### config.mk
export PLATFORM = ihp-sg13g2
export DESIGN_NAME = instr_encoder_writer
export DESIGN_NICKNAME = d
export VERILOG_FILES = /design/src/rtl/instr_encoder_writer_pkg.sv /design/src/rtl/instr_encoder_writer_fifo.sv /design/src/rtl/instr_encoder_writer.sv
export SDC_FILE = /design/constraint.sdc
export NUM_CORES = 1
export LEC_CHECK = 0
export BUFFER_PORTS_ARGS = -buffer_cell sg13g2_buf_2
export CORE_AREA = 35 35 202 205
export CTS_CLUSTER_DIAMETER = 200
export DETAILED_ROUTE_END_ITERATION = 6
export DIE_AREA = 0 0 237 240
export PLACE_DENSITY = 0.75
export SLEW_MARGIN = 20
export SYNTH_ARGS = -nofsm -noshare
export SYNTH_HDL_FRONTEND = slang
export SYNTH_HIERARCHICAL = 1
export SYNTH_SLANG_ARGS = --single-unit
### constraint.sdc
create_clock -name clk -period 1.5 [get_ports clk]
set_input_delay 0.225 -clock clk [delete_from_list [all_inputs] [get_ports clk]]
set_output_delay 0.225 -clock clk [all_outputs]
set_load 0.005 [all_outputs]
### src/rtl/instr_encoder_writer_pkg.sv
// Shared opcodes, instruction-class and FSM enums, plus field packing helpers
// for the instruction encoder/writer.
package instr_enc_pkg;

    localparam logic [6:0] OP_R   = 7'b0110011;
    localparam logic [6:0] OP_LD  = 7'b0000011;
    localparam logic [6:0] OP_ST  = 7'b0100011;
    localparam logic [6:0] OP_BEQ = 7'b1100011;

    typedef enum logic [1:0] {
        KIND_R   = 2'd0,
        KIND_LD  = 2'd1,
        KIND_ST  = 2'd2,
        KIND_BEQ = 2'd3
    } kind_e;

    typedef enum logic [1:0] {
        IDLE = 2'd0,
        RUN  = 2'd1,
        DONE = 2'd2
    } state_e;

    function automatic logic [31:0] encode(
        input logic [1:0]  kind,
        input logic [4:0]  rd,
        input logic [4:0]  rs1,
        input logic [4:0]  rs2,
        input logic [2:0]  funct3,
        input logic [6:0]  funct7,
        input logic [12:0] imm
    );
        logic [31:0] w;
        case (kind)
            KIND_R:  w = {funct7, rs2, rs1, funct3, rd, OP_R};
            KIND_LD: w = {imm[11:0], rs1, funct3, rd, OP_LD};
            KIND_ST: w = {imm[11:5], rs2, rs1, funct3, imm[4:0], OP_ST};
            default: w = {imm[12], imm[10:5], rs2, rs1, funct3, imm[4:1], imm[11], OP_BEQ};
        endcase
        return w;
    endfunction

    // Field sets the single-cycle core cannot execute correctly.
    function automatic logic fields_legal(
        input logic [1:0]  kind,
        input logic [2:0]  funct3,
        input logic [6:0]  funct7,
        input logic [12:0] imm
    );
        logic ok;
        case (kind)
            KIND_R:  ok = (funct7 == 7'h00) || (funct7 == 7'h20);
            KIND_LD,
            KIND_ST: ok = (funct3 == 3'b010);
            default: ok = !imm[0] && (funct3 == 3'b000);
        endcase
        return ok;
    endfunction

endpackage

### src/rtl/instr_encoder_writer_fifo.sv
// Synchronous FIFO buffering encoded words; DEPTH must be a power of 2 (>= 2).
module instr_fifo #(
    parameter int WIDTH = 32,
    parameter int DEPTH = 4
) (
    input  logic             clk,
    input  logic             reset_n,
    input  logic             push,
    input  logic             pop,
    input  logic [WIDTH-1:0] wdata,
    output logic [WIDTH-1:0] rdata,
    output logic             full,
    output logic             empty
);

    localparam int AW = $clog2(DEPTH);
    localparam logic [AW:0] FULL_CNT = (AW + 1)'(DEPTH);

    logic [WIDTH-1:0] mem [DEPTH];
    logic [AW-1:0]    wr_ptr;
    logic [AW-1:0]    rd_ptr;
    logic [AW:0]      cnt;
    logic             do_push;
    logic             do_pop;

    assign full    = (cnt == FULL_CNT);
    assign empty   = (cnt == '0);
    assign do_push = push && !full;
    assign do_pop  = pop && !empty;
    assign rdata   = mem[rd_ptr];

    always_ff @(posedge clk or negedge reset_n) begin
        if (!reset_n) begin
            wr_ptr <= '0;
            rd_ptr <= '0;
            cnt    <= '0;
        end else begin
            if (do_push) wr_ptr <= wr_ptr + 1'b1;
            if (do_pop)  rd_ptr <= rd_ptr + 1'b1;
            case ({do_push, do_pop})
                2'b10:   cnt <= cnt + 1'b1;
                2'b01:   cnt <= cnt - 1'b1;
                default: ;
            endcase
        end
    end

    // Storage is data only; validity is tracked by the pointers above.
    always_ff @(posedge clk) begin
        if (do_push) mem[wr_ptr] <= wdata;
    end

endmodule

### src/rtl/instr_encoder_writer.sv
// Encodes R/LW/SW/BEQ field sets into RISC-V words and streams them into
// instruction memory. Define INSTR_ENC_CHECK_EN to drop illegal field sets and flag err.
module instr_encoder_writer
    import instr_enc_pkg::*;
#(
    parameter int ADDR_W     = 8,
    parameter int FIFO_DEPTH = 4
) (
    input  logic              clk,
    input  logic              reset_n,
    input  logic              in_valid,
    output logic              in_ready,
    input  logic [1:0]        in_kind,
    input  logic [4:0]        rd,
    input  logic [4:0]        rs1,
    input  logic [4:0]        rs2,
    input  logic [2:0]        funct3,
    input  logic [6:0]        funct7,
    input  logic [12:0]       imm,
    input  logic              start,
    input  logic [ADDR_W-1:0] base_addr,
    input  logic              flush,
    output logic              imem_we,
    output logic [ADDR_W-1:0] imem_addr,
    output logic [31:0]       imem_wdata,
    input  logic              imem_ready,
    output logic              done,
    output logic              wrapped,
    output logic [ADDR_W:0]   count,
    output logic              err
);

    localparam logic [ADDR_W:0] COUNT_MAX = {1'b1, {ADDR_W{1'b0}}};

    state_e      state;
    state_e      state_nxt;
    logic        flush_pend;
    logic [31:0] enc_word;
    logic [31:0] head;
    logic        fifo_full;
    logic        fifo_empty;
    logic        legal;
    logic        push;
    logic        pop;
    logic        launch;

    assign enc_word = encode(in_kind, rd, rs1, rs2, funct3, funct7, imm);

`ifdef INSTR_ENC_CHECK_EN
    assign legal = fields_legal(in_kind, funct3, funct7, imm);
`else
    assign legal = 1'b1;
`endif

    // An illegal set still completes its handshake; it just never enters the FIFO.
    assign in_ready   = !fifo_full;
    assign push       = in_valid && in_ready && legal;
    assign imem_we    = (state == RUN) && !fifo_empty;
    assign imem_wdata = imem_we ? head : 32'h0;
    assign pop        = imem_we && imem_ready;
    assign done       = (state == DONE);
    assign launch     = start && (state != RUN);

    instr_fifo #(
        .WIDTH (32),
        .DEPTH (FIFO_DEPTH)
    ) u_fifo (
        .clk     (clk),
        .reset_n (reset_n),
        .push    (push),
        .pop     (pop),
        .wdata   (enc_word),
        .rdata   (head),
        .full    (fifo_full),
        .empty   (fifo_empty)
    );

    always_ff @(posedge clk or negedge reset_n) begin
        if (!reset_n) state <= IDLE;
        else          state <= state_nxt;
    end

    // The run ends only once the FIFO is drained and nothing new is arriving.
    always_comb begin
        state_nxt = state;
        case (state)
            IDLE:    if (start) state_nxt = RUN;
            RUN:     if ((flush || flush_pend) && fifo_empty && !push) state_nxt = DONE;
            DONE:    if (start) state_nxt = RUN;
            default: state_nxt = IDLE;
        endcase
    end

    always_ff @(posedge clk or negedge reset_n) begin
        if (!reset_n) begin
            flush_pend <= 1'b0;
        end else if (state != RUN || state_nxt == DONE) begin
            flush_pend <= 1'b0;
        end else if (flush) begin
            flush_pend <= 1'b1;
        end
    end

    always_ff @(posedge clk or negedge reset_n) begin
        if (!reset_n) begin
            imem_addr <= '0;
            count     <= '0;
            wrapped   <= 1'b0;
        end else if (launch) begin
            imem_addr <= base_addr;
            count     <= '0;
            wrapped   <= 1'b0;
        end else if (pop) begin
            imem_addr <= imem_addr + 1'b1;
            if (count != COUNT_MAX) count <= count + 1'b1;
            if (&imem_addr) wrapped <= 1'b1;
        end
    end

`ifdef INSTR_ENC_CHECK_EN
    always_ff @(posedge clk or negedge reset_n) begin
        if (!reset_n) begin
            err <= 1'b0;
        end else if (in_valid && in_ready && !legal) begin
            err <= 1'b1;
        end else if (launch) begin
            err <= 1'b0;
        end
    end
`else
    assign err = 1'b0;
`endif

endmodule

==> impl_metrics.tcl, run 1 <==
set metrics [dict create \
    place_ws_ns -0.00771 \
    ctsHtreeMaxLevel 5 \
    grt_setup_unrepaired "yes" \
    core-area_um2 27700 \
    die_h_um 240 \
    yosysWarnings 4 \
    power-per-cell-area_nw_per_um2 1120 \
    synthCells 551 \
    row_count 44 \
    final_common_cell "sg13g2_dfrbpq_1" \
    timing.hold.ws_ns 0.0312 \
    via_count_of_the_first_global_routing_pass 5718 \
    grt_pass1_wl_um 42200 \
    drt_pass1_iterations 4 \
    die_area_um2 56900 \
    cts_made_buffers 49 \
    data_required_time_of_the_critical_path_ns 1.27 \
    insertedDiodeCount 0 \
    place.gp.congestion 0.551 \
    clock_root_buffer "sg13g2_buf_8" \
    clk-insertion-delay-late_ns 0.37 \
    drv_fanout 1 \
    finClkSkew_ns 0.00475 \
    stdcell_count 899 \
    slew_headroom_pct 87.5 \
    clockBufferDepth 3 \
    die-width_um 237 \
    critPathLaunchType "flip-flop" \
    areaGrowthSynthToFinish_pct 29.7 \
    ir_drop_mv 17.1 \
    clock.fmax_ghz 0.679 \
    dp_hpwl_um 21500 \
    metal4_wl_um 317 \
    numClockSinks 156 \
    critPathCaptureType "output port" \
    grt_overflow 0 \
    drc 0 \
    syn-mean-instance-area_um2 25.0 \
    max_cap_violations 0 \
    cts_tree "done" \
    starting_density_pct 49.6 \
    wirelength_metal2_um 15700 \
    hold_path.class "in2reg" \
    vias 5127 \
    utilization_pct 64.4 \
    port_buffers 106 \
    via_per_inst 5.70 \
    clock_edge_transition_at_the_registers_on_the_reported_setup_and_hold_paths_ns 0.03 \
    ys_seq_elements 156 \
    fin_crit_ns 1.47 \
    nets 951 \
    violations "fanout limit" \
    detailedRoute.firstIterationViolations 224 \
    tightest_slew_ns 0.313 \
    timing.setup.critical_path_class "reg2out" \
    wl_um 27900 \
    final_worst_path_setup_slack_ns 0.0266 \
    report.final.setup_viol 0 \
    synth.yosys.seq_area_share_pct 55.6 \
    fin_total_pwr_w 0.0199 \
    metal3_wirelength_um 12000 \
    synth.lib_cells_used.distinct 35 \
    pin_count 108 \
    dp_cells 828 \
    final_hold_viol_count 0 \
    p_leak_nw 768 \
    ys_top_cells_by_area "sg13g2_dfrbpq_1 (56%), sg13g2_mux2_1 (19%), sg13g2_mux4_1 (8.9%)" \
    period_share_pct 98.2 \
    synthDominantAreaCellType "sg13g2_dfrbpq_1" \
    tapcell.inserted 0 \
    cell_area_after_synthesis_um2 13800 \
    ant_nets 0 \
    routed_wire_length_per_instance_um 31.1 \
    post_route_cells_drive_above_1_share_pct 24.0 \
    antenna_found_initial 0 \
    grtUsageTotal_pct 6.56 \
    synthDominantCellAreaShare_pct 55.6 \
    cp_max_fo 7 \
    cp_data_arrival_time_ns 1.25 \
    status "complete, but fails checks" \
    slew_violations 0 \
    final_cell_mix "sg13g2_dfrbpq_1 (153), sg13g2_mux2_1 (144), sg13g2_tiehi (136)" \
    pin_count_of_the_biggest_net_entering_global_routing 17 \
]
[area by class of cell]
| cell class | instances | area (um2) |
|---|---|---|
| Inverter | 9 | 49.0 |
| Clock inverter | 4 | 21.8 |
| Fill cell | 1267 | 9870 |
| Multi-Input combinational cell | 346 | 5560 |
| Tie cell | 145 | 1050 |
| Sequential cell | 156 | 7650 |
| Timing Repair Buffer | 190 | 1990 |
| Clock buffer | 49 | 1500 |
[cell usage after synthesis, drive strengths merged]
library cell	n
or4	1
xor2	5
and4	2
nor4	5
nor3	8
and2	38
nand3b	6
xnor2	9
tiehi	2
mux4	32
mux2	146
or3	1
buf	37
nand2	19
nor2	15
nand3	5
o21ai	17
a21oi	13
nand4	4
dfrbpq	156
inv	9
nand2b	10
tielo	1
a221oi	2
nor2b	8
[sequential cells by signal (all words and copies together), names as in the netlist, 2 cells and up]
| signal | flops |
|---|---|
| count | 9 |
| imem_addr | 8 |
| state | 2 |
| u_fifo/cnt | 3 |
| u_fifo/mem | 128 |
| u_fifo/rd_ptr | 2 |
| u_fifo/wr_ptr | 2 |
[per-stage QoR]
stage	setup TNS [ns]	cell area [um2]
after detailed placement	-0.00771	15900
after global placement	0	15900
after CTS	-0.0637	17600
final	0	17800
after global routing	-1.02	17800
after floorplan	0	14800
[logic make-up after synthesis]
kind of cell	count (synthesis)	synth area share, %
other cells	3	0.158
buf+inv	46	4.06
xor+xnor	14	1.48
compound gates	32	2.19
simple gates	122	8.38
mux	178	28.2
flops	156	55.6
[worst paths after layout]
check / startpoint / cells past startpoint / to / slack [ns]
max: u_fifo/rd_ptr[0]$_DFFE_PN0P_ / 4 / imem_wdata[26] / 0.03
min: base_addr[4] / 3 / imem_addr[4]$_DFFE_PN0P_ / 0.03
max reg2reg: u_fifo/cnt[1]$_DFFE_PN0P_ / 10 / u_fifo/mem[3][27]$_DFFE_PP_ / 0.06
min reg2reg: wrapped$_DFFE_PN0P_ / 2 / wrapped$_DFFE_PN0P_ / 0.29
max in group asynchronous: reset_n / 2 / u_fifo/wr_ptr[0]$_DFFE_PN0P_ / 1.10
min in group asynchronous: reset_n / 1 / count[1]$_DFFE_PN0P_ / 0.10
[metal layers]
layer / part of all wire, % / global-route usage [%]
Metal2: 56 / 16.4
Metal4: 1.1 / 0.0603
Metal5: 0 / 0
Metal3: 43 / 10.3
[critical path, stage by stage (launching register included)]
cell and delay (ns):
sg13g2_dfrbpq_2 0.26, sg13g2_buf_4 0.20, sg13g2_mux4_1 0.25, sg13g2_and2_1 0.08, sg13g2_buf_2 0.08
[power by group]
part           switching [W]  total, W  internal [W]
Clock                0.00138   0.00455       0.00317
Combinational        0.00231   0.00617       0.00386
Sequential          0.000810   0.00917       0.00836
Total                0.00450    0.0199        0.0154
[what timing repair did]
action / 4_1_cts / 5_1_grt
endpoints found under the setup margin: 34 / 104
gates resized for setup: 22 / 16
hold endpoints to repair: 2 / 0
hold buffers: 2 / 0
setup buffers: 8 / 9
pin swaps: 3 / 4
Note: power is estimated with default switching activity, not from simulation.
==> inputs of run 2 (changes only) <==
Settings changed: CORE_AREA 35 35 202 205 to 35 35 222 188, DIE_AREA 0 0 237 240 to 0 0 257 223.
==> run 2 against run 1 <==
  * The flow still finishes with violations (fanout limit)
  * Highest routed layer unchanged
  * Worst setup slack gained 0.025 ns
  * First-iteration DRC count shrank 11%
  * Global-route usage shrank 0.33 points
  * Critical path type unchanged
  * Sequential share of layout area grew 0.13 points
==> impl_metrics.tcl, run 2 (synthesis results as in run 1) <==
set metrics [dict create \
    period_share_pct 96.6 \
    cp_top_delay_family "buffers and inverters" \
    cp_data_arrival_time_ns 1.22 \
    max_cap_violations 0 \
    slew_violations 0 \
    cp_max_fo 6 \
    clockBufferDepth 3 \
    critPathCaptureType "output port" \
    largestRegisters "u_fifo/mem (128), count (9), imem_addr (8)" \
    drv_fanout 1 \
    worstSetupPathDepth 5 \
    tightest_slew_ns 0.295 \
    dp_hpwl_um 21100 \
    cts_made_buffers 49 \
    final_hold_viol_count 0 \
    clock_power_share_pct 22.9 \
    dp_cells 818 \
    insertedDiodeCount 0 \
    fin_crit_ns 1.45 \
    final_common_cell "sg13g2_dfrbpq_1" \
    power.share.sequential_pct 45.9 \
    clock.fmax_ghz 0.690 \
    timing.hold.ws_ns 0.0286 \
    final_cell_mix "sg13g2_dfrbpq_1 (152), sg13g2_mux2_1 (144), sg13g2_tiehi (136)" \
    utilization_pct 64.6 \
    finClkSkew_ns 0.00494 \
    drc 0 \
    place_ws_ns 0.0164 \
    grt_overflow 0 \
    data_required_time_of_the_critical_path_ns 1.27 \
    critPathLaunchType "flip-flop" \
    critical-path-slowest-cell "sg13g2_mux4_1" \
    violations "fanout limit" \
    vias 5034 \
    wl_um 27400 \
    timing.setup.critical_path_class "reg2out" \
    starting_density_pct 50.0 \
    clock_edge_transition_at_the_registers_on_the_reported_setup_and_hold_paths_ns 0.02 \
    finalSetupTns_ns 0 \
    die_area_um2 57300 \
    grt_setup_unrepaired "yes" \
    areaGrowthSynthToFinish_pct 29.3 \
    final_worst_path_setup_slack_ns 0.0512 \
    antenna_found_initial 0 \
    critPathLaunch "u_fifo/rd_ptr[0]$_DFFE_PN0P_" \
    grt_pass1_wl_um 40700 \
    cell_internal_pwr_w 0.0155 \
    clock_root_buffer "sg13g2_buf_8" \
    reg2regPathDepth 8 \
    hold_path.class "in2reg" \
    clk-insertion-delay-late_ns 0.37 \
    fillerInstances 1265 \
    die_h_um 223 \
    delay_of_the_slowest_cell_on_the_worst_path_ns 0.27 \
    routed_wire_length_per_instance_um 31.0 \
    pin_count_of_the_biggest_net_entering_global_routing 17 \
    timing.reg2reg.setup_slack_ns 0.13 \
    reg2reg_from "u_fifo/cnt[0]$_DFFE_PN0P_" \
    detailedRoute.firstIterationViolations 199 \
    ir_drop_mv 9.49 \
    number_of_flip_flops_under_the_largest_register_name 128 \
    stdcell_count 883 \
    cts_tree "done" \
    drt_pass1_iterations 4 \
    grtUsageTotal_pct 6.23 \
    combinationalPowerShare_pct 31.2 \
    ant_nets 0 \
    r2r_end "u_fifo/mem[0][28]$_DFFE_PP_" \
    ctsHtreeMaxLevel 5 \
    status "complete, but fails checks" \
    numClockSinks 156 \
    via_count_of_the_first_global_routing_pass 5444 \
    p_leak_nw 757 \
    power_switching_w 0.00447 \
    max_flop_register "u_fifo/mem" \
    destination_of_the_critical_timing_path "imem_wdata[2]" \
    port_buffers 106 \
    critical_path.cell_chain "buf_16, buf_1, mux4_1, and2_1, buf_2" \
    die-width_um 257 \
    power-per-cell-area_nw_per_um2 1120 \
    via_per_inst 5.70 \
    tapcell.inserted 0 \
    nets 935 \
    post_route_cells_drive_above_1_share_pct 24.0 \
    pin_count 108 \
    report.final.setup_viol 0 \
    power.share.switching_pct 22.4 \
    slew_headroom_pct 88.2 \
    core-area_um2 27500 \
    place.gp.congestion 0.515 \
    critical_path.n_buffers_inverters 3 \
    row_count 39 \
]
[run 2: final cells by class]
| type | instances | area [um2] | share of cell area [%] |
|---|---|---|---|
| sequential | 156 | 7650 | 43.0 |
| multi-input combinational | 346 | 5550 | 31.2 |
| timing repair buffer | 174 | 1950 | 11.0 |
| clock buffer | 49 | 1500 | 8.46 |
| tie | 145 | 1050 | 5.92 |
| inverter | 9 | 49.0 | 0.276 |
| clock inverter | 4 | 21.8 | 0.122 |
[run 2: how the worst min path moves through the flow]
stage                                           to  cells past startpoint  slack (ns)                start
after floorplan                wrapped$_DFFE_PN0P_                      2        0.27  wrapped$_DFFE_PN0P_
after global placement         wrapped$_DFFE_PN0P_                      2        0.27  wrapped$_DFFE_PN0P_
after detailed placement       wrapped$_DFFE_PN0P_                      2        0.29  wrapped$_DFFE_PN0P_
after CTS                 imem_addr[5]$_DFFE_PN0P_                      3       0.002         base_addr[5]
after global routing      imem_addr[5]$_DFFE_PN0P_                      3       0.004         base_addr[5]
final                     imem_addr[5]$_DFFE_PN0P_                      3        0.03         base_addr[5]
[run 2: stage by stage]
step	area (um2)	power, W
after floorplan	14800	0.0130
after global placement	15800	0.0146
after detailed placement	15800	0.0148
after CTS	17500	0.0197
after global routing	17800	0.0208
final	17800	0.0199
[run 2: worst reg2reg max path: stages, from the launching register on]
cell,delay (ns)
sg13g2_dfrbpq_1,0.21
sg13g2_nor2_2,0.06
sg13g2_and2_2,0.10
sg13g2_nor2b_2,0.08
sg13g2_inv_1,0.07
sg13g2_nor4_2,0.26
sg13g2_buf_8,0.16
sg13g2_buf_2,0.13
sg13g2_mux2_1,0.18
[run 2: power groups by stage]
stage | clock (W) | sequential, W | combinational [W]
floorplan | 0 | 0.00885 | 0.00414
global placement | 0 | 0.00908 | 0.00555
detailed placement | 0 | 0.00918 | 0.00564
CTS | 0.00460 | 0.00915 | 0.00593
global route | 0.00480 | 0.00930 | 0.00673
finish | 0.00456 | 0.00915 | 0.00623
[run 2: metal layers]
metal	global-route usage, %	up-vias	wire (um)
Metal1	-	2657	-
Metal2	16.0	2311	15700
Metal3	9.65	66	11300
Metal4	0	0	342
Metal5	0	-	0
[run 2: what timing repair did]
item,4_1_cts,5_1_grt
resized for setup,21,27
hold buffers,2,0
endpoints found under the hold margin,2,0
setup buffers,4,6
pin swaps,2,4
setup endpoints to repair,33,106
==> inputs of run 3 (changes only) <==
Settings changed: CORE_AREA 35 35 222 188 to 35 35 185 225, DIE_AREA 0 0 257 223 to 0 0 220 260, PLACE_DENSITY 0.75 to 0.81.
==> run 3 against run 2 <==
  * The flow still finishes with violations (fanout limit)
  * Global-route usage shrank 0.15 points
  * Power shrank 1.5%
  * Worst hold slack worse by 0.0025 ns
  * Fmax decreased by 1.8%
  * Largest cell class unchanged
==> impl_metrics.tcl, run 3 (synthesis results as in run 1) <==
set metrics [dict create \
    status "complete, but fails checks" \
    violations "fanout limit" \
    ir_drop_mv 16.1 \
    p_leak_nw 776 \
    fin_crit_ns 1.48 \
    utilization_pct 63.6 \
    destination_of_the_critical_timing_path "imem_wdata[8]" \
    critPathCaptureType "output port" \
    reg2regPathDepth 8 \
    reg2reg_from "u_fifo/cnt[2]$_DFFE_PN0P_" \
    cts_made_buffers 49 \
    nets 936 \
    antenna_found_initial 0 \
    finClkSkew_ns 0.00370 \
    die_h_um 260 \
    grtUsageTotal_pct 6.09 \
    slew_violations 0 \
    port_buffers 106 \
    period_share_pct 98.4 \
    fin_total_pwr_w 0.0196 \
    via_per_inst 5.62 \
    timing.setup.critical_path_class "reg2out" \
    wl_um 26800 \
    die-width_um 220 \
    drc 0 \
    routed_wire_length_per_instance_um 30.3 \
    max_flop_register "u_fifo/mem" \
    core-area_um2 27700 \
    data_required_time_of_the_critical_path_ns 1.27 \
    pin_count_of_the_biggest_net_entering_global_routing 17 \
    power-per-cell-area_nw_per_um2 1110 \
    critPathLaunchType "flip-flop" \
    largestRegisters "u_fifo/mem (128), count (9), imem_addr (8)" \
    tapcell.inserted 0 \
    areaGrowthSynthToFinish_pct 28.2 \
    metal4_wl_um 651 \
    report.final.setup_viol 0 \
    grt_overflow 0 \
    timing.reg2reg.setup_slack_ns 0.08 \
    final_common_cell "sg13g2_dfrbpq_1" \
    drt_pass1_iterations 4 \
    starting_density_pct 49.6 \
    max_cap_violations 0 \
    final_cell_mix "sg13g2_dfrbpq_1 (152), sg13g2_mux2_1 (144), sg13g2_tiehi (136)" \
    slew_headroom_pct 85.7 \
    metal3_wirelength_um 10200 \
    insertedDiodeCount 0 \
    detailedRoute.firstIterationViolations 263 \
    final_hold_viol_count 0 \
    clock_root_buffer "sg13g2_buf_8" \
    via_count_of_the_first_global_routing_pass 5353 \
    number_of_flip_flops_under_the_largest_register_name 128 \
    die_area_um2 57200 \
    fillerInstances 1284 \
    cp_data_arrival_time_ns 1.25 \
    wirelength_metal2_um 15900 \
    clk-insertion-delay-late_ns 0.36 \
    place.gp.congestion 0.501 \
    grt_setup_unrepaired "yes" \
    ctsHtreeMaxLevel 5 \
    ant_nets 0 \
    cp_max_fo 7 \
    r2r_end "u_fifo/mem[0][10]$_DFFE_PP_" \
    post_route_cells_drive_above_1_share_pct 24.1 \
    clockBufferDepth 3 \
    vias 4971 \
    critPathLaunch "u_fifo/rd_ptr[0]$_DFFE_PN0P_" \
    cts_tree "done" \
    dp_hpwl_um 20000 \
    tightest_slew_ns 0.359 \
    hold_path.class "in2reg" \
    pin_count 108 \
    clock_edge_transition_at_the_registers_on_the_reported_setup_and_hold_paths_ns 0.03 \
    grt_pass1_wl_um 39800 \
    drv_fanout 1 \
    numClockSinks 156 \
    clock.fmax_ghz 0.678 \
    row_count 49 \
]
run 3: worst min path at each step:
stage / startpoint / endpoint / cells after the start
floorplan: wrapped$_DFFE_PN0P_ / wrapped$_DFFE_PN0P_ / 2
global placement: wrapped$_DFFE_PN0P_ / wrapped$_DFFE_PN0P_ / 2
detailed placement: wrapped$_DFFE_PN0P_ / wrapped$_DFFE_PN0P_ / 2
CTS: base_addr[4] / imem_addr[4]$_DFFE_PN0P_ / 3
global route: base_addr[2] / imem_addr[2]$_DFFE_PN0P_ / 3
finish: base_addr[4] / imem_addr[4]$_DFFE_PN0P_ / 3
run 3: area by class of cell:
cell class	instances	area [um2]	share of cell area, %
Clock inverter	4	21.8	0.123
Inverter	9	49.0	0.278
Clock buffer	49	1500	8.53
Timing Repair Buffer	175	1810	10.3
Tie cell	145	1050	5.97
Multi-Input combinational cell	346	5540	31.4
Sequential cell	156	7650	43.4
run 3: metal layers:
metal / share of wire (%) / up-vias / global-route usage, %
Metal2: 60 / 2230 / 16.5
Metal3: 38 / 80 / 8.58
Metal4: 2.4 / 0 / 0.0593
Metal1: - / 2661 / -
Metal5: 0 / - / 0
run 3: through the flow:
stage          instances  hold WS, ns  instance area, um2  setup TNS, ns  setup slack (ns)
2_1_floorplan        693        0.269               14800              0           0.00661
3_3_place_gp         820        0.279               15800       -0.00385          -0.00385
3_5_place_dp         820        0.282               15800        -0.0317           -0.0201
4_1_cts              876       0.0114               17400              0          0.000134
5_1_grt              884      0.00107               17600         -0.607           -0.0525
6_report             884       0.0262               17600              0            0.0243
run 3: critical path: stages, from the launching register on:
cell	delay (ns)
sg13g2_dfrbpq_2	0.27
sg13g2_buf_4	0.19
sg13g2_mux4_1	0.27
sg13g2_and2_1	0.08
sg13g2_buf_2	0.08
run 3: report_power, final:
| group | internal (W) | switching, W |
|---|---|---|
| clock network | 0.00316 | 0.00139 |
| logic | 0.00372 | 0.00217 |
| registers | 0.00836 | 0.000831 |
| total | 0.0152 | 0.00439 |
run 3: what timing repair did:
item,4_1_cts,5_1_grt
setup buffers,3,8
setup endpoints to repair,35,123
pin swaps,2,5
endpoints found under the hold margin,0,0
hold buffers,0,0
gates resized for setup,12,19
